This run uses the IHP SG13G2 PDK with a modified .lib file. The gates' delay, capacitance and power values were changed, so the results differ from those of the original IHP SG13G2. The other PDK files (.lef, .gds, wire RC) are unchanged.

**config.mk**
```make
export PLATFORM = ihp-sg13g2
export DESIGN_NAME = detection_result_collector
export DESIGN_NICKNAME = d
export VERILOG_FILES = /design/src/rtl/detection_result_collector.sv
export SDC_FILE = /design/constraint.sdc
export NUM_CORES = 1
export LEC_CHECK = 0
export ABC_AREA = 1
export BUFFER_PORTS_ARGS = -buffer_cell sg13g2_buf_2
export CORE_MARGIN = 30
export CORE_UTILIZATION = 50
export CTS_CLUSTER_DIAMETER = 60
export DETAILED_ROUTE_END_ITERATION = 12
export LIB_FILES = /design/modified/sg13g2_stdcell_typ_1p20V_25C.lib
export PLACE_DENSITY = 0.8
export SYNTH_ARGS = -nofsm -noshare
export SYNTH_HDL_FRONTEND = slang
export SYNTH_SLANG_ARGS = --single-unit
```
**constraint.sdc**
```tcl
create_clock -name iClk -period 5.9 [get_ports iClk]
set_input_delay 1.18 -clock iClk [delete_from_list [all_inputs] [get_ports iClk]]
set_output_delay 1.18 -clock iClk [all_outputs]
set_load 0.02 [all_outputs]
```
**src/rtl/detection_result_collector.sv**
```systemverilog
// Tracks cascade progress of one detection window and queues accepted windows
// ({X,Y,score}) in a show-ahead FIFO for the host, with a saturating face count.
module detection_result_collector #(
  parameter int NUM_STAGES = 4,
  parameter int FIFO_DEPTH = 16,
  parameter int COORD_W    = 10,
  parameter int DATA_W     = 32
) (
  input  logic               iClk,
  input  logic               iReset,
  input  logic               iClear,
  input  logic               iStart_Win,
  input  logic [COORD_W-1:0] iWin_X,
  input  logic [COORD_W-1:0] iWin_Y,
  input  logic               iWrreq_OM,
  input  logic [DATA_W-1:0]  iData_out,
  input  logic               iFinish_Stage,
  input  logic               iPass,
  input  logic               iRdreq,
  output logic               oBusy,
  output logic [3:0]         oStage,
  output logic               oWin_Done,
  output logic               oAccept,
  output logic [COORD_W-1:0] oFace_X,
  output logic [COORD_W-1:0] oFace_Y,
  output logic [DATA_W-1:0]  oScore,
  output logic               oEmpty,
  output logic               oFull,
  output logic               oOverflow,
  output logic [15:0]        oFace_Count
);

  localparam int AW = $clog2(FIFO_DEPTH);
  localparam int EW = 2*COORD_W + DATA_W;
  localparam logic [3:0]    LAST_STAGE = 4'(NUM_STAGES - 1);
  localparam logic [AW-1:0] PTR_ONE    = AW'(1);
  localparam logic [AW:0]   CNT_ONE    = (AW+1)'(1);
  localparam logic [AW:0]   CNT_FULL   = (AW+1)'(FIFO_DEPTH);

  typedef enum logic [1:0] {S_IDLE, S_EVAL, S_DONE} state_t;

  state_t               state_q, state_d;
  logic [3:0]           stage_q, stage_d;
  logic [COORD_W-1:0]   x_q, x_d, y_q, y_d;
  logic [DATA_W-1:0]    score_q, score_d;
  logic                 accept_q, accept_d;
  logic [AW-1:0]        wr_ptr_q, wr_ptr_d, rd_ptr_q, rd_ptr_d;
  logic [AW:0]          cnt_q, cnt_d;
  logic                 overflow_q, overflow_d;
  logic [15:0]          face_cnt_q, face_cnt_d;
  logic [EW-1:0]        mem_q [FIFO_DEPTH];

  logic                 in_eval, is_last, accept_push, fifo_full, fifo_empty;
  logic                 pop, wr_en;
  logic [DATA_W-1:0]    push_score;
  logic [EW-1:0]        wr_dat, head_dat;

  assign in_eval     = (state_q == S_EVAL);
  assign is_last     = (stage_q == LAST_STAGE);
  assign accept_push = in_eval & iFinish_Stage & iPass & is_last;
  assign fifo_full   = (cnt_q == CNT_FULL);
  assign fifo_empty  = (cnt_q == '0);
  // A score arriving together with the final verdict must not be missed.
  assign push_score  = iWrreq_OM ? iData_out : score_q;
  assign wr_dat      = {x_q, y_q, push_score};
  assign pop         = iRdreq & ~fifo_empty;
  assign wr_en       = accept_push & (~fifo_full | pop) & ~iClear;
  assign head_dat    = mem_q[rd_ptr_q];

  // FSM: state register
  always_ff @(posedge iClk or posedge iReset) begin
    if (iReset) state_q <= S_IDLE;
    else        state_q <= state_d;
  end

  // FSM: next state
  always_comb begin
    state_d = state_q;
    case (state_q)
      S_IDLE: if (iStart_Win) state_d = S_EVAL;
      S_EVAL: if (iFinish_Stage && (!iPass || is_last)) state_d = S_DONE;
      S_DONE: state_d = iStart_Win ? S_EVAL : S_IDLE;
      default: state_d = S_IDLE;
    endcase
  end

  // FSM: outputs
  always_comb begin
    oBusy     = (state_q == S_EVAL);
    oWin_Done = (state_q == S_DONE);
  end

  // Window context
  always_comb begin
    stage_d  = stage_q;
    x_d      = x_q;
    y_d      = y_q;
    score_d  = score_q;
    accept_d = accept_q;
    if (iStart_Win && !in_eval) begin
      stage_d = '0;
      x_d     = iWin_X;
      y_d     = iWin_Y;
      score_d = '0;
    end
    if (in_eval) begin
      if (iWrreq_OM) score_d = iData_out;
      if (iFinish_Stage) begin
        if (!iPass)       accept_d = 1'b0;
        else if (is_last) accept_d = 1'b1;
        else              stage_d  = stage_q + 4'd1;
      end
    end
  end

  // FIFO bookkeeping, overflow and face count; clear overrides everything here.
  always_comb begin
    wr_ptr_d   = wr_ptr_q;
    rd_ptr_d   = rd_ptr_q;
    cnt_d      = cnt_q;
    overflow_d = overflow_q;
    face_cnt_d = face_cnt_q;
    if (iClear) begin
      wr_ptr_d   = '0;
      rd_ptr_d   = '0;
      cnt_d      = '0;
      overflow_d = 1'b0;
      face_cnt_d = '0;
    end else begin
      if (wr_en) wr_ptr_d = wr_ptr_q + PTR_ONE;
      if (pop)   rd_ptr_d = rd_ptr_q + PTR_ONE;
      if (wr_en && !pop)      cnt_d = cnt_q + CNT_ONE;
      else if (!wr_en && pop) cnt_d = cnt_q - CNT_ONE;
      if (accept_push && fifo_full && !pop) overflow_d = 1'b1;
      if (accept_push && face_cnt_q != 16'hFFFF) face_cnt_d = face_cnt_q + 16'd1;
    end
  end

  always_ff @(posedge iClk or posedge iReset) begin
    if (iReset) begin
      stage_q    <= '0;
      x_q        <= '0;
      y_q        <= '0;
      score_q    <= '0;
      accept_q   <= 1'b0;
      wr_ptr_q   <= '0;
      rd_ptr_q   <= '0;
      cnt_q      <= '0;
      overflow_q <= 1'b0;
      face_cnt_q <= '0;
    end else begin
      stage_q    <= stage_d;
      x_q        <= x_d;
      y_q        <= y_d;
      score_q    <= score_d;
      accept_q   <= accept_d;
      wr_ptr_q   <= wr_ptr_d;
      rd_ptr_q   <= rd_ptr_d;
      cnt_q      <= cnt_d;
      overflow_q <= overflow_d;
      face_cnt_q <= face_cnt_d;
    end
  end

  // Storage needs no reset: the head is masked while the FIFO is empty.
  always_ff @(posedge iClk) begin
    if (wr_en) mem_q[wr_ptr_q] <= wr_dat;
  end

  assign oStage      = stage_q;
  assign oAccept     = accept_q;
  assign oEmpty      = fifo_empty;
  assign oFull       = fifo_full;
  assign oOverflow   = overflow_q;
  assign oFace_Count = face_cnt_q;
  assign oFace_X     = fifo_empty ? '0 : head_dat[EW-1 -: COORD_W];
  assign oFace_Y     = fifo_empty ? '0 : head_dat[DATA_W +: COORD_W];
  assign oScore      = fifo_empty ? '0 : head_dat[DATA_W-1:0];

endmodule

```
**ihp-sg13g2_excerpts/config.mk**
```make
# Some lines of ihp-sg13g2/config.mk
# The design's config.mk overrides what is set with ?=.
export DONT_USE_CELLS += \
sg13g2_lgcp_1 \
sg13g2_sighold \
sg13g2_slgcp_1 \
sg13g2_dfrbp_2
export IO_PLACER_V ?= Metal2
export IO_PLACER_H ?= Metal3
export MIN_ROUTING_LAYER    ?= Metal2
export MAX_ROUTING_LAYER    ?= Metal5
```
**ihp-sg13g2_excerpts/tech.lef**
```lef
# Some lines of ihp-sg13g2/lef/sg13g2_tech.lef
LAYER Metal1
  TYPE ROUTING ;
  DIRECTION HORIZONTAL ;
  PITCH 0.42 ;
  WIDTH 0.16 ;
END Metal1
LAYER Metal2
  TYPE ROUTING ;
  DIRECTION VERTICAL ;
  PITCH 0.48 ;
  WIDTH 0.20 ;
END Metal2
LAYER Metal3
  TYPE ROUTING ;
  DIRECTION HORIZONTAL ;
  PITCH 0.42 ;
  WIDTH 0.20 ;
END Metal3
LAYER Metal4
  TYPE ROUTING ;
  DIRECTION VERTICAL ;
  PITCH 0.48 ;
  WIDTH 0.20 ;
END Metal4
LAYER Metal5
  TYPE ROUTING ;
  DIRECTION HORIZONTAL ;
  PITCH 0.42 ;
  WIDTH 0.20 ;
END Metal5
# Some lines of ihp-sg13g2/lef/sg13g2_stdcell.lef
SITE CoreSite
  CLASS CORE ;
  SIZE 0.48 BY 3.78 ;
END CoreSite
```
**ihp-sg13g2_excerpts/setRC.tcl**
```tcl
# Some lines of ihp-sg13g2/setRC.tcl
# Resistance in kohm and capacitance in pF, per um of wire. Final timing uses extracted values instead.
set_layer_rc -layer Metal2 -resistance 2.53519E-03 -capacitance 1.69121E-04
set_layer_rc -layer Metal3 -resistance 1.54329E-03 -capacitance 1.82832E-04
set_layer_rc -layer Metal4 -resistance 6.31424E-04 -capacitance 1.66454E-04
set_layer_rc -layer Metal5 -resistance 6.84051E-04 -capacitance 8.57431E-05
set_wire_rc -signal -resistance 2.07259E-03 -capacitance 1.73072E-04
set_wire_rc -clock -resistance 2.48603E-03 -capacitance 1.44812E-04
```
**ihp-sg13g2_excerpts/modified/cells.lib**
```liberty
/* modified .lib: these are not the original PDK's values */
/* An excerpt, not the whole library; the values are the modified ones that the flow read. It holds,
   for a selection of cell families, the type with the most total area after synthesis of run 1. It
   also covers part of the worst setup path after layout of run 1. Delay tables are given for some
   arcs of that path, cut to the rows and columns near its slews and loads. Of an arc's conditions,
   only those that set its delay on the path are kept. The other tables are samples, cut to their
   first index points. Other cells, attributes and tables are omitted. */
/* /design/modified/sg13g2_stdcell_typ_1p20V_25C.lib (modified) */
library (sg13g2_stdcell_typ_1p20V_25C) {
  delay_model : table_lookup;
  capacitive_load_unit (1,pf);
  leakage_power_unit : "1pW";
  time_unit : "1ns";
  voltage_unit : "1V";
  input_threshold_pct_fall : 50;
  input_threshold_pct_rise : 50;
  nom_voltage : 1.2;
  output_threshold_pct_fall : 50;
  output_threshold_pct_rise : 50;
  slew_lower_threshold_pct_fall : 20;
  slew_lower_threshold_pct_rise : 20;
  slew_upper_threshold_pct_fall : 80;
  slew_upper_threshold_pct_rise : 80;
  power_lut_template (POWER_7x7ds1) {
    variable_1 : input_transition_time;
    variable_2 : total_output_net_capacitance;
  }
  lu_table_template (TIMING_DELAY_7x7ds1) {
    variable_1 : input_net_transition;
    variable_2 : total_output_net_capacitance;
  }
  power_lut_template (passive_POWER_7x1ds1) {
    variable_1 : input_transition_time;
  }
  cell (sg13g2_a21o_1) {
    area : 12.7008;
    cell_leakage_power : 77.565;
    pin (X) {
      direction : "output";
      function : "((A1*A2)+B1)";
      max_capacitance : 0.3;
      timing () {
        related_pin : "A2";
        timing_sense : positive_unate;
        timing_type : combinational;
        when : "!B1";
        cell_fall (TIMING_DELAY_7x7ds1) {
          index_1 ("0.0186, 0.0966");
          index_2 ("0.001, 0.0234, 0.039");
          values ( \
            "0.203117, 0.333367, 0.40645", \
            "0.266244, 0.397823, 0.470781" \
          );
        }
      }
    }
    pin (A1) {
      direction : "input";
      capacitance : 0.0034785;
    }
    pin (A2) {
      direction : "input";
      capacitance : 0.0035934;
    }
    pin (B1) {
      direction : "input";
      capacitance : 0.00336849;
    }
  }
  cell (sg13g2_and3_1) {
    area : 12.7008;
    cell_leakage_power : 118.796;
    pin (X) {
      direction : "output";
      function : "(A*B*C)";
      max_capacitance : 0.3;
      timing () {
        related_pin : "A";
        timing_sense : positive_unate;
        timing_type : combinational;
        cell_rise (TIMING_DELAY_7x7ds1) {
          index_1 ("0.0186, 0.0966");
          index_2 ("0.001, 0.0234");
          values ( \
            "0.13575, 0.249917", \
            "0.183767, 0.298705" \
          );
        }
      }
    }
    pin (A) {
      direction : "input";
      capacitance : 0.00263715;
    }
    pin (B) {
      direction : "input";
      capacitance : 0.00261499;
    }
    pin (C) {
      direction : "input";
      capacitance : 0.00262338;
    }
  }
  cell (sg13g2_buf_1) {
    area : 7.2576;
    cell_leakage_power : 45.23;
    pin (X) {
      direction : "output";
      function : "A";
      max_capacitance : 0.3;
    }
    pin (A) {
      direction : "input";
      capacitance : 0.00251236;
    }
  }
  cell (sg13g2_buf_2) {
    area : 9.072;
    pin (X) {
      direction : "output";
      function : "A";
      max_capacitance : 0.6;
      timing () {
        related_pin : "A";
        timing_sense : positive_unate;
        timing_type : combinational;
        cell_rise (TIMING_DELAY_7x7ds1) {
          index_1 ("0.0186, 0.0966, 0.174");
          index_2 ("0.001, 0.0468");
          values ( \
            "0.0756922, 0.170373", \
            "0.126236, 0.222376", \
            "0.15894, 0.257079" \
          );
        }
      }
    }
    pin (A) {
      direction : "input";
      capacitance : 0.00290738;
    }
  }
  cell (sg13g2_dfrbpq_1) {
    area : 48.9888;
    cell_leakage_power : 403.308;
    pin (Q) {
      direction : "output";
      function : "IQ";
      max_capacitance : 0.3;
      timing () {
        related_pin : "CLK";
        timing_sense : non_unate;
        timing_type : rising_edge;
        cell_fall (TIMING_DELAY_7x7ds1) {
          index_1 ("0.0186, 0.0966");
          index_2 ("0.001, 0.0234");
          values ( \
            "0.192856, 0.261398", \
            "0.239868, 0.308566" \
          );
        }
      }
    }
    pin (CLK) {
      direction : "input";
      capacitance : 0.00296356;
      internal_power () {
        rise_power (passive_POWER_7x1ds1) {
          index_1 ("0.0186, 0.0966, 0.174");
          values ( \
            "0.0192214, 0.0185493, 0.0185952" \
          );
        }
      }
    }
    pin (D) {
      direction : "input";
      capacitance : 0.00151899;
    }
    pin (RESET_B) {
      direction : "input";
      capacitance : 0.00544273;
    }
    ff (IQ,IQN) {
      clear : "RESET_B'";
      clocked_on : "CLK";
      next_state : "D";
    }
  }
  cell (sg13g2_inv_1) {
    area : 5.4432;
    cell_leakage_power : 24.5712;
    pin (Y) {
      direction : "output";
      function : "!(A)";
      max_capacitance : 0.3;
      timing () {
        related_pin : "A";
        timing_sense : negative_unate;
        timing_type : combinational;
        cell_rise (TIMING_DELAY_7x7ds1) {
          index_1 ("0.0186, 0.0966");
          index_2 ("0.001, 0.0234, 0.039, 0.0648");
          values ( \
            "0.0392786, 0.162153, 0.244742, 0.381074", \
            "0.0760818, 0.243294, 0.329173, 0.465946" \
          );
        }
      }
    }
    pin (A) {
      direction : "input";
      capacitance : 0.0026954;
    }
  }
  cell (sg13g2_nand2_1) {
    area : 7.2576;
    cell_leakage_power : 52.8096;
    pin (Y) {
      direction : "output";
      function : "!(A*B)";
      max_capacitance : 0.3;
      internal_power () {
        related_pin : "B";
        rise_power (POWER_7x7ds1) {
          index_1 ("0.0186, 0.0966, 0.174");
          index_2 ("0.001, 0.0234, 0.039");
          values ( \
            "0.00189897, 0.0020426, 0.00201857", \
            "0.00175046, 0.00191008, 0.00191514", \
            "0.00186371, 0.00185004, 0.00188617" \
          );
        }
      }
    }
    pin (A) {
      direction : "input";
      capacitance : 0.00378057;
    }
    pin (B) {
      direction : "input";
      capacitance : 0.00390134;
    }
  }
  cell (sg13g2_nand4_1) {
    area : 10.8864;
    pin (Y) {
      direction : "output";
      function : "!(A*B*C*D)";
      max_capacitance : 0.3;
      timing () {
        related_pin : "A";
        timing_sense : negative_unate;
        timing_type : combinational;
        cell_rise (TIMING_DELAY_7x7ds1) {
          index_1 ("0.0186, 0.0966");
          index_2 ("0.001, 0.0234");
          values ( \
            "0.0291622, 0.0971051", \
            "0.0562021, 0.143378" \
          );
        }
      }
    }
    pin (A) {
      direction : "input";
      capacitance : 0.00376105;
    }
    pin (B) {
      direction : "input";
      capacitance : 0.00394355;
    }
    pin (C) {
      direction : "input";
      capacitance : 0.00396808;
    }
    pin (D) {
      direction : "input";
      capacitance : 0.00392914;
    }
  }
  cell (sg13g2_nor2_2) {
    area : 10.8864;
    cell_leakage_power : 99.5166;
    pin (Y) {
      direction : "output";
      function : "!(A+B)";
      max_capacitance : 0.3;
      timing () {
        related_pin : "A";
        timing_sense : negative_unate;
        timing_type : combinational;
        cell_rise (TIMING_DELAY_7x7ds1) {
          index_1 ("0.0186, 0.0966, 0.174");
          index_2 ("0.001, 0.0234, 0.039");
          values ( \
            "0.0630314, 0.169925, 0.242496", \
            "0.100365, 0.219037, 0.292882", \
            "0.119345, 0.257168, 0.33532" \
          );
        }
      }
    }
    pin (A) {
      direction : "input";
      capacitance : 0.00742825;
    }
    pin (B) {
      direction : "input";
      capacitance : 0.00717353;
    }
  }
  cell (sg13g2_o21ai_1) {
    area : 9.072;
    cell_leakage_power : 60.7872;
    pin (Y) {
      direction : "output";
      function : "!((A1+A2)*B1)";
      max_capacitance : 0.3;
      timing () {
        related_pin : "B1";
        timing_sense : negative_unate;
        timing_type : combinational;
        when : "(!A1 * A2)";
        cell_fall (TIMING_DELAY_7x7ds1) {
          index_1 ("0.0966, 0.174, 0.3294");
          index_2 ("0.001, 0.0234");
          values ( \
            "0.0697934, 0.224271", \
            "0.0848048, 0.270175", \
            "0.104011, 0.34096" \
          );
        }
      }
      internal_power () {
        related_pin : "B1";
        rise_power (POWER_7x7ds1) {
          index_1 ("0.0186, 0.0966");
          index_2 ("0.001, 0.0234, 0.039");
          values ( \
            "0.00212315, 0.002767, 0.00275744", \
            "0.00193088, 0.00247109, 0.00251995" \
          );
        }
      }
    }
    pin (A1) {
      direction : "input";
      capacitance : 0.00411329;
    }
    pin (A2) {
      direction : "input";
      capacitance : 0.00407553;
    }
    pin (B1) {
      direction : "input";
      capacitance : 0.00391575;
    }
  }
  cell (sg13g2_or2_1) {
    area : 9.072;
    cell_leakage_power : 59.7454;
    pin (X) {
      direction : "output";
      function : "(A+B)";
      max_capacitance : 0.3;
      timing () {
        related_pin : "A";
        timing_sense : positive_unate;
        timing_type : combinational;
        cell_rise (TIMING_DELAY_7x7ds1) {
          index_1 ("0.0186, 0.0966");
          index_2 ("0.001, 0.0234, 0.039");
          values ( \
            "0.0603124, 0.130905, 0.177378", \
            "0.100078, 0.17123, 0.21776" \
          );
        }
      }
    }
    pin (A) {
      direction : "input";
      capacitance : 0.00271563;
    }
    pin (B) {
      direction : "input";
      capacitance : 0.00252683;
    }
  }
  cell (sg13g2_tiehi) {
    area : 7.2576;
    cell_leakage_power : 26.7104;
    pin (L_HI) {
      direction : "output";
      function : "1";
    }
  }
  cell (sg13g2_xnor2_1) {
    area : 14.5152;
    cell_leakage_power : 105.174;
    pin (Y) {
      direction : "output";
      function : "!(A^B)";
      max_capacitance : 0.3;
      timing () {
        related_pin : "A";
        timing_sense : non_unate;
        timing_type : combinational;
        cell_rise (TIMING_DELAY_7x7ds1) {
          index_1 ("0.0186, 0.0966");
          index_2 ("0.001, 0.0234, 0.039");
          values ( \
            "0.0630995, 0.216241, 0.320563", \
            "0.0950478, 0.253556, 0.3583" \
          );
        }
      }
    }
    pin (A) {
      direction : "input";
      capacitance : 0.0053407;
    }
    pin (B) {
      direction : "input";
      capacitance : 0.00483389;
    }
  }
}
```
The following results are with the modified .lib, not the original.
### Word-level counts from Yosys, hierarchy flattened

Memories as Yosys holds them, arrays and structs flattened.
Index checks and enable logic that the tools add are counted.

| storage, ports and cells | value |
|---|---|
| bits in registers | 89 |
| RAM bits | 832 |
| output and inout bits | 78 |
| memories kept | 1 |

Memories:

| memory | depth | width | read ports | clocked after memory_dff | write ports | RTL line | source |
|---|---|---|---|---|---|---|---|
| mem_q | 16 | 52 | 1 | 0 | 1 | 51 | `logic [EW-1:0] mem_q [FIFO_DEPTH];` |

| operators by class | value |
|---|---|
| $add $sub $neg | 6 |
| eq/ne operators | 8 |
| muxes and demuxes | 31 |
| bitwise operators | 10 |
| reductions and logical operators | 21 |

Operators by type and width:

| operator | number |
|---|---|
| 32-bit two-way mux | 5 |
| 4-bit two-way mux | 9 |
| 16-bit two-way mux | 2 |
| 10-bit two-way mux | 2 |
| 16-bit by 1-bit adder with 16-bit output, second input constant | 1 |
| 16-bit inequality test, second input constant | 1 |
| 5-bit two-way mux | 3 |
| 4-bit by 1-bit adder with 4-bit output, second input constant | 3 |
| 2-bit nonzero test | 4 |
| 1-bit logical AND | 7 |
| 1-bit two-way mux | 7 |
| 1-bit bitwise AND | 6 |
| 2-bit case mux with 3 select lines | 1 |
| 5-bit by 1-bit adder with 5-bit output, second input constant | 1 |
| 5-bit equality test, second input constant | 1 |
| 5-bit zero test | 1 |
| 5-bit by 1-bit subtractor with 5-bit output, second input constant | 1 |
| 4-bit by 2-bit equality test with 1-bit output, second input constant | 1 |
| 1-bit zero test | 4 |
| 2-bit two-way mux | 2 |
| 2-bit by 1-bit inequality test with 1-bit output, second input constant | 2 |
| 1-bit NOT | 3 |
| 3-bit AND reduction | 1 |
| 3-bit nonzero test | 1 |
| 7 further kinds | 7 |

### Depth between registers and ports, before layout

Gate-level depths: netlist of run 1.

| depth | value |
|---|---|
| word-level depth | 11 |
| mapped depth | 17 |
| mapped depth without buffers | 15 |

### Least setup slack after synthesis of run 1

OpenSTA, ideal clock, no wires.

| timing | value |
|---|---|
| path type | reg2out |
| from | register rd_ptr_q[0] |
| to | output port oScore[25] |
| data arrival time | 1918 ps |
| data required time | 4720 ps |
| slack | 2802 ps |
| stages on the path, launching flop included | 11 |
| path buffers | 4 |
| path through | dfrbpq_1 buf_1 buf_2 buf_1 buf_1 o21ai_1 a21o_1 nand4_1 nand3_1 a21o_1 inv_1 |

| on the way | value |
|---|---|
| longest elaborated chain between the ends | 2 |

Ends and longest elaborated chain:

| what | RTL line | source |
|---|---|---|
| start: declaration | 47 | `logic [AW-1:0] wr_ptr_q, wr_ptr_d, rd_ptr_q, rd_ptr_d;` |
| start signal: assignment | 158 | `rd_ptr_q <= rd_ptr_d;` |
| memory read 16 x 52 bit | - |  |
| 32-bit two-way mux | 178 | `assign oScore = fifo_empty ? '0 : head_dat[DATA_W-1:0];` |
| end: declaration | 26 | `output logic [DATA_W-1:0] oScore,` |

Every way passes these cells.

### Final worst setup path of run 1

| timing | value |
|---|---|
| from | register rd_ptr_q[1] |
| to | output port oScore[24] |

The elaborated chain is that of the path after synthesis.

### The excerpt's cells in the synthesized netlist of run 1

Instances and area:

| cell | number | total area (sq um) |
|---|---|---|
| dfrbpq_1 | 921 | 45118.7 |
| nand2_1 | 1370 | 9942.9 |
| o21ai_1 | 1028 | 9326.0 |
| a21o_1 | 214 | 2718.0 |
| nand4_1 | 218 | 2373.2 |
| buf_1 | 249 | 1807.1 |
| inv_1 | 316 | 1720.1 |
| buf_2 | 110 | 997.9 |
| and3_1 | 11 | 139.7 |
| nor2_2 | 12 | 130.6 |
| xnor2_1 | 2 | 29.0 |
| or2_1 | 1 | 9.1 |
| tiehi | 1 | 7.3 |
| types not in the excerpt (14) | 588 | 6575.4 |
| all cells | 5041 | 80895.0 |

### Slew, load and delay along the final worst setup path of run 1

Extracted parasitics: loads include the wires, and delays are computed at the effective capacitance, not at the whole load.

| start of the path | value |
|---|---|
| path type | reg2out |
| launch clock arrival | 0.6171 ns |

Arcs:

| cell | timing arc | transitions | input wire delay (ns) | input slew (ns) | fanout | load (pF) | cell delay (ns) | arrival at the output (ns) |
|---|---|---|---|---|---|---|---|---|
| dfrbpq_1 | CLK->Q | rise->fall | 0.0000 | 0.0343 | 3 | 0.0142 | 0.2427 | 0.8598 |
| inv_1 | A->Y | fall->rise | 0.0001 | 0.0646 | 7 | 0.0475 | 0.3388 | 1.1987 |
| buf_1 | A->X | rise->rise | 0.0012 | 0.3759 | 8 | 0.0419 | 0.3518 | 1.5518 |
| buf_1 | A->X | rise->rise | 0.0011 | 0.2387 | 8 | 0.0437 | 0.3247 | 1.8775 |
| buf_1 | A->X | rise->rise | 0.0008 | 0.2478 | 8 | 0.0427 | 0.3233 | 2.2016 |
| buf_1 | A->X | rise->rise | 0.0010 | 0.2426 | 6 | 0.0340 | 0.2892 | 2.4918 |
| buf_1 | A->X | rise->rise | 0.0005 | 0.1958 | 8 | 0.0430 | 0.3100 | 2.8023 |
| o21ai_1 | B1->Y | rise->fall | 0.0008 | 0.2439 | 1 | 0.0069 | 0.1481 | 2.9512 |
| a21o_1 | B1->X | fall->fall | 0.0001 | 0.1156 | 1 | 0.0052 | 0.2843 | 3.2355 |
| nand4_1 | A->Y | fall->rise | 0.0000 | 0.0696 | 1 | 0.0054 | 0.0627 | 3.2982 |
| nand3_1 | B->Y | rise->fall | 0.0000 | 0.0840 | 1 | 0.0043 | 0.1026 | 3.4009 |
| a21o_1 | A2->X | fall->fall | 0.0000 | 0.0931 | 1 | 0.0033 | 0.2768 | 3.6777 |
| inv_1 | A->Y | fall->rise | 0.0000 | 0.0703 | 1 | 0.0156 | 0.1627 | 3.8405 |
| buf_2 | A->X | rise->rise | 0.0004 | 0.1493 | 1 | 0.0241 | 0.1976 | 4.0384 |

| at the end point | value |
|---|---|
| data arrival time | 4.0388 ns |
| data required time | 4.7200 ns |
| slack | 0.6812 ns |

The following results are with the modified .lib, not the original.
==> flow_summary.yaml, run 1 <==
outcome:
  outcome: "complete, but fails checks"
  violations: "fanout limit"
global_route:
  grt_max_degree: 17
  grt_usage: 0.101
  overflow: 0
  grt_pass1_wl_um: 261000
  grt_pass1_vias: 37125
  antenna_found_initial: 0
clock_network:
  cts_resized: 0
  numCtsBuffers: 174
  cts.hold.buffers_added: 0
  cts_setup_buffers: 0
  worstSkewPairLatency_ns: 0.62
  cts_max_level: 5
  cts_tree: "built"
  cts_max_path_buffers: 4
  cts_root_buffer: "buf_16"
  path_clk_slew_ns: 0.03
  cts_sinks: 921
placed_design:
  portBuffers: 137
  dp_hpwl_um: 129000
  gp_congestion: 0.495
detailed_routing:
  ant_nets: 0
  vias: 37800
  wl_um: 171000
  drc: 0
  via_per_inst: 5.93
  dr.pass1.iters: 5
  first_iter_violations: 2243
  wl_per_cell_um: 26.8
synthesis:
  synth_most_common_cell: "nand2_1"
  synth_comb_area_leader: "simple AND/OR/NAND/NOR gates"
  synth.ff_latch_count: 921
  netlist_area_um2: 80900
  yosys-top-cells-area: "dfrbpq_1 56%, nand2_1 12%, o21ai_1 12%, a21o_1 3.4%, nand4_1 2.9%"
  synth_xor_area_frac: 0.000359
  synth-simple-area-share: 0.208
  ys_seq_area_frac: 0.558
  synth_top_area_share: 0.558
  synth_cells: 5041
  yosys_warnings: 1
  syn_avg_cell_area_um2: 16.0
  synth_common_cells: "1370 x nand2_1, 1028 x o21ai_1, 921 x dfrbpq_1"
  yosys_most_used_dff: "dfrbpq_1"
  synthMuxAreaShare: 0
  synth_compound_area_frac: 0.150
  yosysTopAreaCell: "dfrbpq_1"
  synth_cell_types: 27
power:
  ir_drop_mv: 12.0
  internal_power_uw: 23900
  power_leakage_uw: 2.28
  power_frac_seq: 0.541
  netSwitchingPower_uw: 4100
  combPwrFrac: 0.098
  pwr-share-clk: 0.361
  sw_frac_of_total: 0.146
  powerDensity_nw_per_um2: 291
critical_path:
  cp_slowest_stage_delay_ns: 0.35
  critPathTopFamily: "buffers and inverters"
  crit_arrival_ns: 4.04
  path_cells: "inv_1, buf_1, buf_1, buf_1, buf_1, buf_1, o21ai_1, a21o_1, nand4_1, nand3_1, a21o_1, inv_1, buf_2"
  crit_top_cell: "buf_1"
  startpoint_type: "flop"
  cp_data_required_time_ns: 4.72
  cp_max_fo: 8
  cp-end-kind: "output pin"
  slowest_stage: "buf_1"
  cp_num_buf_inv: 8
  crit_type: "reg2out"
timing:
  slew_viol_final: 0
  setup_viol_count_final: 0
  setup_tns_ns: 0
  holdWs_ns: 0.375
  fin_skew_ns: 0.0463
  worst_pin_slew_ns: 0.686
  fin_crit_ns: 5.22
  hold_violations: 0
  drv_fanout: 1
  period_share: 0.885
  relSlewSlack: 0.726
  fmax_mhz: 192
  grt_setup_unrepaired: "false"
floorplan:
  die_area_um2: 214000
  row_count: 106
  core_area_um2: 161000
  start_util: 0.503
  pin_count: 138
  tapCellCount: 0
  die_x_um: 462
  die_h_um: 462
flow_run:
  max_cap_violations: 0
layout:
  drive_above_1_share: 0.0643
  ff_latch_area_um2: 45100
  nNetsFinal: 6397
  multi_input_area_um2: 29000
  syn_to_final_growth_pct: 19.0
  n_antenna_cell: 0
  fill_cells: 8201
hold_path:
  hp-class: "reg2reg"
-- per-layer routing --
layer,up-vias,track usage,wire length [µm]
Metal1,19172,-,-
Metal2,17368,0.246,86400
Metal3,1244,0.161,75900
Metal4,16,0.00306,8280
Metal5,-,0,77
-- worst min-delay path: stages, from the launching register on --
cell      delay, ns
dfrbpq_1       0.22
nand2_1        0.05
o21ai_1        0.05
-- logic make-up after synthesis --
group / count (synthesis)
AOI/OAI and AO/OA: 1249
DFF: 921
xor gates and xnor gates: 2
and+or+nand+nor: 2076
other: 1
buffers and inverters: 792
-- power groups by stage --
stage	Combinational [µW]	Clock, µW	Sequential, µW
floorplan	1790	0	15300
global placement	2680	0	15300
detailed placement	2720	0	15300
CTS	2740	10100	15100
global route	3010	10300	15200
finish	2740	10100	15100
-- registers in the layout (all words and copies together), names as in the netlist --
register and cells:
oOverflow 1, state_q 2, x_q 10, oFace_Count 16, mem_q 832, oAccept 1
wr_ptr_q 4, cnt_q 5, score_q 32, oStage 4, y_q 10, rd_ptr_q 4
-- metrics by stage --
step	instances	power [µW]	setup WS [ns]	instance area (µm²)	util
floorplan	5872	17100	1.23	86900	-
global placement	6161	18000	1.48	87700	0.545
detailed placement	6161	18000	1.33	87700	0.545
CTS	6373	28000	0.655	96300	0.598
global route	6373	28500	0.200	96300	0.598
finish	6373	28000	0.681	96300	0.598
-- cells in the final DEF (no fill, tap or decap), drive strengths merged --
| cell type | count |
|---|---|
| nand4 | 218 |
| or2 | 1 |
| a21o | 214 |
| buf | 959 |
| nand3b | 2 |
| xnor2 | 2 |
| a21oi | 7 |
| and2 | 1 |
| nand2 | 1387 |
| nand2b | 174 |
| nor2b | 6 |
| dfrbpq | 921 |
| nor3 | 1 |
| inv | 334 |
| nand3 | 247 |
| tiehi | 832 |
| nor2 | 28 |
| o21ai | 1028 |
| and3 | 11 |
-- worst paths after layout --
path | startpoint | endpoint | slack [ns] | cells past startpoint
setup / recovery | rd_ptr_q[1] | oScore[24] | 0.68 | 13
hold / removal | mem_q[9][33] | mem_q[9][33] | 0.38 | 2
setup reg to reg | state_q[0] | mem_q[7][11] | 2.22 | 12
hold reg to reg | mem_q[9][33] | mem_q[9][33] | 0.38 | 2
max in group asynchronous | iReset | oFace_Count[1] | 3.69 | 5
min in group asynchronous | iReset | x_q[2] | 1.26 | 3
-- layout make-up --
cell class / count / share of cell area
Clock buffer: 203 / 0.0882
Sequential cell: 921 / 0.469
Multi-Input combinational cell: 3327 / 0.301
Timing Repair Buffer: 756 / 0.0601
Clock inverter: 9 / 0.000792
Tie cell: 832 / 0.0627
Inverter: 325 / 0.0186
Note: power is estimated with default switching activity, not from simulation.
==> inputs of run 2 (changes only) <==
--- a/config.mk
+++ b/config.mk
@@ -7,6 +7,7 @@
 export LEC_CHECK = 0
 export ABC_AREA = 1
 export BUFFER_PORTS_ARGS = -buffer_cell sg13g2_buf_2
+export CORE_ASPECT_RATIO = 1.75
 export CORE_MARGIN = 30
 export CORE_UTILIZATION = 50
 export CTS_CLUSTER_DIAMETER = 60
The following results are with the modified .lib, not the original.
==> flow_summary.yaml, run 2 (synthesized netlist as in run 1, its figures left out) <==
clock_network:
  cts_sinks: 921
  cts_max_level: 5
  path_clk_slew_ns: 0.04
  cts.hold.buffers_added: 0
  worstSkewPairLatency_ns: 0.60
  cts_resized: 0
  cts_root_buffer: "buf_16"
  cts_setup_buffers: 0
  numCtsBuffers: 167
  cts_tree: "built"
  cts_max_path_buffers: 4
power:
  pwr-share-clk: 0.353
  power_frac_seq: 0.548
  combPwrFrac: 0.099
  powerDensity_nw_per_um2: 288
  netSwitchingPower_uw: 4060
  sw_frac_of_total: 0.147
  internal_power_uw: 23600
  ir_drop_mv: 15.6
  power_leakage_uw: 2.27
layout:
  nNetsFinal: 6399
  final_cell_mix: "1370 x nand2_1, 1028 x o21ai_1, 921 x dfrbpq_1"
  drive_above_1_share: 0.0600
  n_antenna_cell: 0
  fill_cells: 8216
  regMostFlops: "mem_q"
  syn_to_final_growth_pct: 18.6
  largest_reg_flops: 832
  layout_commonest_cell: "nand2_1"
global_route:
  grt_pass1_wl_um: 265000
  overflow: 0
  grt_usage: 0.103
  grt_max_degree: 17
  antenna_found_initial: 0
  grt_pass1_vias: 36501
timing:
  slew_viol_final: 0
  setup_viol_count_final: 0
  setup_tns_ns: 0
  worst_pin_slew_ns: 0.869
  fmax_mhz: 188
  fin_skew_ns: 0.0249
  relSlewSlack: 0.653
  hold_violations: 0
  fin_crit_ns: 5.31
  grt_setup_unrepaired: "false"
  period_share: 0.900
  drv_fanout: 1
  holdWs_ns: 0.376
  setup_ws_ns: 0.592
detailed_routing:
  wl_um: 175000
  vias: 38839
  wl_per_cell_um: 27.5
  via_per_inst: 6.11
  dr.pass1.iters: 5
  first_iter_violations: 2638
  drc: 0
  ant_nets: 0
floorplan:
  die_h_um: 592
  pin_count: 138
  die_area_um2: 216000
  tapCellCount: 0
  die_x_um: 364
  core_area_um2: 161000
  start_util: 0.504
  row_count: 140
hold_path:
  hold_path_depth: 2
  hold_start: "mem_q[4][48]"
  hp-class: "reg2reg"
  min_to: "mem_q[4][48]"
critical_path:
  r2r-end: "mem_q[12][8]"
  r2r_slack_ns: 2.07
  cp_num_buf_inv: 9
  regToRegStartpoint: "state_q[0]"
  path_cells: "inv_1, buf_1, buf_1, buf_1, buf_1, buf_1, buf_1, o21ai_1, a21o_1, nand4_1, nand3_1, a21o_1, inv_1, buf_2"
  cp-end-kind: "output pin"
  critPathTopFamily: "buffers and inverters"
  startpoint_type: "flop"
  crit_arrival_ns: 4.13
  cp_max_fo: 8
  slowest_stage: "buf_1"
  cp_data_required_time_ns: 4.72
  crit_top_cell: "buf_1"
  crit_type: "reg2out"
  cp_slowest_stage_delay_ns: 0.33
  reg2reg_depth: 12
outcome:
  violations: "fanout limit"
  outcome: "complete, but fails checks"
placed_design:
  gp_congestion: 0.501
  dp_hpwl_um: 134000
  portBuffers: 137
  dp_slack_ns: 1.26
flow_run:
  max_cap_violations: 0
[run 2: changes by cell type in the layout (fill, tap and decap cells not counted), sizes merged]
| cell | previous run | this run |
|---|---|---|
| inv | 334 | 328 |
| buf | 959 | 946 |
[run 2: metrics by stage]
stage | area [µm²] | power, µW | util | instances
CTS | 95900 | 27700 | 0.598 | 6354
finish | 95900 | 27700 | 0.598 | 6354
floorplan | 86900 | 17100 | - | 5872
global route | 95900 | 28200 | 0.598 | 6354
detailed placement | 87800 | 18000 | 0.547 | 6170
global placement | 87800 | 18000 | 0.547 | 6170
[run 2: worst register-to-register path: stages (launching register included)]
cell      delay (ns)
dfrbpq_1        0.29
nand2_2         0.14
nor2_2          0.17
nand3_1         0.33
nor2b_2         0.33
buf_1           0.29
nand2_1         0.21
nor2_2          0.25
nand2_1         0.49
buf_1           0.37
buf_1           0.25
buf_1           0.29
o21ai_1         0.22
[run 2: power groups by stage]
stage / clock (µW) / combinational [µW] / sequential (µW)
after floorplan: 0 / 1790 / 15300
after global placement: 0 / 2710 / 15300
after detailed placement: 0 / 2740 / 15300
after CTS: 9750 / 2760 / 15100
after global routing: 9990 / 3010 / 15200
final: 9750 / 2750 / 15100
[run 2: worst max path at each step]
stage	startpoint	endpoint	cells after the start
final	rd_ptr_q[1]	oScore[17]	14
after global routing	rd_ptr_q[1]	oScore[17]	14
after detailed placement	rd_ptr_q[1]	oScore[17]	14
after global placement	iPass	mem_q[0][49]	13
after floorplan	iReset	cnt_q[0]	1
after CTS	rd_ptr_q[1]	oScore[17]	14
[run 2: layer usage]
metal   routed length [µm]  track usage
Metal5                  57            0
Metal4               14500      0.00748
Metal3               65700        0.138
Metal2               94500        0.281
[run 2: layout make-up]
cell class / instances / area, µm² / share of cell area
clock buffer: 181 / 8130 / 0.0848
inverter: 325 / 1790 / 0.0186
timing repair buffer: 765 / 5850 / 0.0610
multi-input combinational: 3327 / 29000 / 0.302
sequential: 921 / 45100 / 0.470
clock inverter: 3 / 29.0 / 0.000303
tie: 832 / 6040 / 0.0629
==> inputs of run 3 (changes only) <==
--- a/config.mk
+++ b/config.mk
@@ -14,6 +14,7 @@
 export DETAILED_ROUTE_END_ITERATION = 12
 export LIB_FILES = /design/modified/sg13g2_stdcell_typ_1p20V_25C.lib
 export PLACE_DENSITY = 0.8
+export RECOVER_POWER = 100
 export SYNTH_ARGS = -nofsm -noshare
 export SYNTH_HDL_FRONTEND = slang
 export SYNTH_SLANG_ARGS = --single-unit
The following results are with the modified .lib, not the original.
==> flow_summary.yaml, run 3 (synthesized netlist as in run 1, its figures left out) <==
layout:
  nNetsFinal: 6399
  syn_to_final_growth_pct: 18.3
  drive_above_1_share: 0.0420
  largest_reg_flops: 832
  layout_commonest_cell: "nand2_1"
  final_cell_mix: "1374 x nand2_1, 1028 x o21ai_1, 921 x dfrbpq_1"
  instances_no_fill: 6354
  regMostFlops: "mem_q"
  n_antenna_cell: 0
clock_network:
  cts_max_path_buffers: 4
  path_clk_slew_ns: 0.03
  cts_setup_buffers: 0
  cts.hold.buffers_added: 0
  cts_max_level: 5
  cts_root_buffer: "buf_16"
  cts_tree: "built"
  cts_sinks: 921
  numCtsBuffers: 167
  worstSkewPairLatency_ns: 0.60
  cts_resized: 0
critical_path:
  path_cells: "buf_1, buf_1, buf_1, buf_1, buf_1, buf_1, buf_1, o21ai_1, a21o_1, nand4_1, nand3_1, a21o_1, inv_1, buf_1"
  critPathTopFamily: "buffers and inverters"
  cp_max_fo: 8
  startpoint_type: "flop"
  slowest_stage: "dfrbpq_1"
  crit_type: "reg2out"
  crit_arrival_ns: 4.27
  cp_data_required_time_ns: 4.72
  crit_top_cell: "buf_1"
  cp-end-kind: "output pin"
  cp_num_buf_inv: 9
  cp_slowest_stage_delay_ns: 0.34
detailed_routing:
  drc: 0
  wl_um: 175000
  ant_nets: 0
  vias: 38919
  wl_metal4_um: 14200
  dr.pass1.iters: 5
  via_per_inst: 6.13
  wl_per_cell_um: 27.5
  wl_metal3_um: 65600
  first_iter_violations: 2682
  metal2_length_um: 94700
timing:
  setup_viol_count_final: 0
  drv_fanout: 1
  fmax_mhz: 183
  relSlewSlack: 0.684
  worst_pin_slew_ns: 0.792
  period_share: 0.925
  slew_viol_final: 0
  grt_setup_unrepaired: "false"
  setup_tns_ns: 0
  fin_crit_ns: 5.45
  hold_violations: 0
  fin_skew_ns: 0.0276
global_route:
  antenna_found_initial: 0
  grt_pass1_vias: 36501
  grt_usage: 0.103
  grt_max_degree: 17
  grt_pass1_wl_um: 265000
  overflow: 0
floorplan:
  row_count: 140
  start_util: 0.504
  pin_count: 138
  tapCellCount: 0
  die_x_um: 364
  die_h_um: 592
  core_area_um2: 161000
  die_area_um2: 216000
placed_design:
  gp_congestion: 0.501
  portBuffers: 137
  dp_hpwl_um: 134000
  dp.cells: 6170
power:
  power_leakage_uw: 2.27
  powerDensity_nw_per_um2: 288
  finalPower_uw: 27600
  ir_drop_mv: 15.6
outcome:
  violations: "fanout limit"
  outcome: "complete, but fails checks"
flow_run:
  max_cap_violations: 0
hold_path:
  hp-class: "reg2reg"
## run 3: cell types whose count changed in the layout (fill, tap and decap cells not counted), moves of 4 or more
cell     delta
nand2_2     -4
inv_1       +8
buf_2      -88
nor2_1     +10
buf_1      +90
nor2_2     -10
inv_2       -7
nand2_1     +4
## run 3: metrics by stage
stage               cell area (µm²)  hold WS (ns)  utilization  setup WS [ns]
floorplan                     86900         0.348            -           1.23
global placement              87800         0.362        0.547           1.33
detailed placement            87800         0.366        0.547           1.26
CTS                           95900         0.379        0.598          0.548
global route                  95700         0.392        0.596          0.101
finish                        95700         0.376        0.596          0.445
## run 3: worst paths after layout
path / startpoint / to / slack (ns) / cells after the start
setup / recovery: rd_ptr_q[0] / oScore[24] / 0.45 / 14
hold / removal: mem_q[4][48] / mem_q[4][48] / 0.38 / 2
setup reg to reg: state_q[1] / mem_q[1][39] / 1.36 / 11
hold reg to reg: mem_q[4][48] / mem_q[4][48] / 0.38 / 2
max in group asynchronous: iReset / y_q[7] / 3.35 / 5
min in group asynchronous: iReset / oFace_Count[13] / 1.48 / 2
## run 3: final cells by class
| type | count | area, µm² |
|---|---|---|
| sequential | 921 | 45100 |
| fill | 8276 | 64900 |
| clock buffer | 181 | 8130 |
| tie | 832 | 6040 |
| multi-input combinational | 3327 | 28900 |
| timing repair buffer | 765 | 5670 |
| clock inverter | 3 | 29.0 |
| inverter | 325 | 1770 |
## run 3: power by group
part	internal, µW	total (µW)	switching (µW)
combinational	883	2680	1800
sequential	15100	15100	88.9
clock	7590	9750	2160
total	23500	27600	4040
## run 3: worst register-to-register path, stage delays in order, from the launching register on
cell and delay, ns:
dfrbpq_1 0.21, inv_1 0.12, nand2_1 0.19, nor2_1 0.26, nand3_1 0.34, nor2b_1 0.51, nand3_1 0.33, nor2_1 0.68
inv_1 0.81, buf_1 0.41, buf_1 0.31, o21ai_1 0.19
## run 3: layer usage
metal   vias to the layer above  GRT usage  part of all wire
Metal5                        -          0           0.00073
Metal1                    19189          -                 -
Metal2                    17919      0.281              0.54
Metal4                       10    0.00748             0.081
Metal3                     1801      0.138              0.38
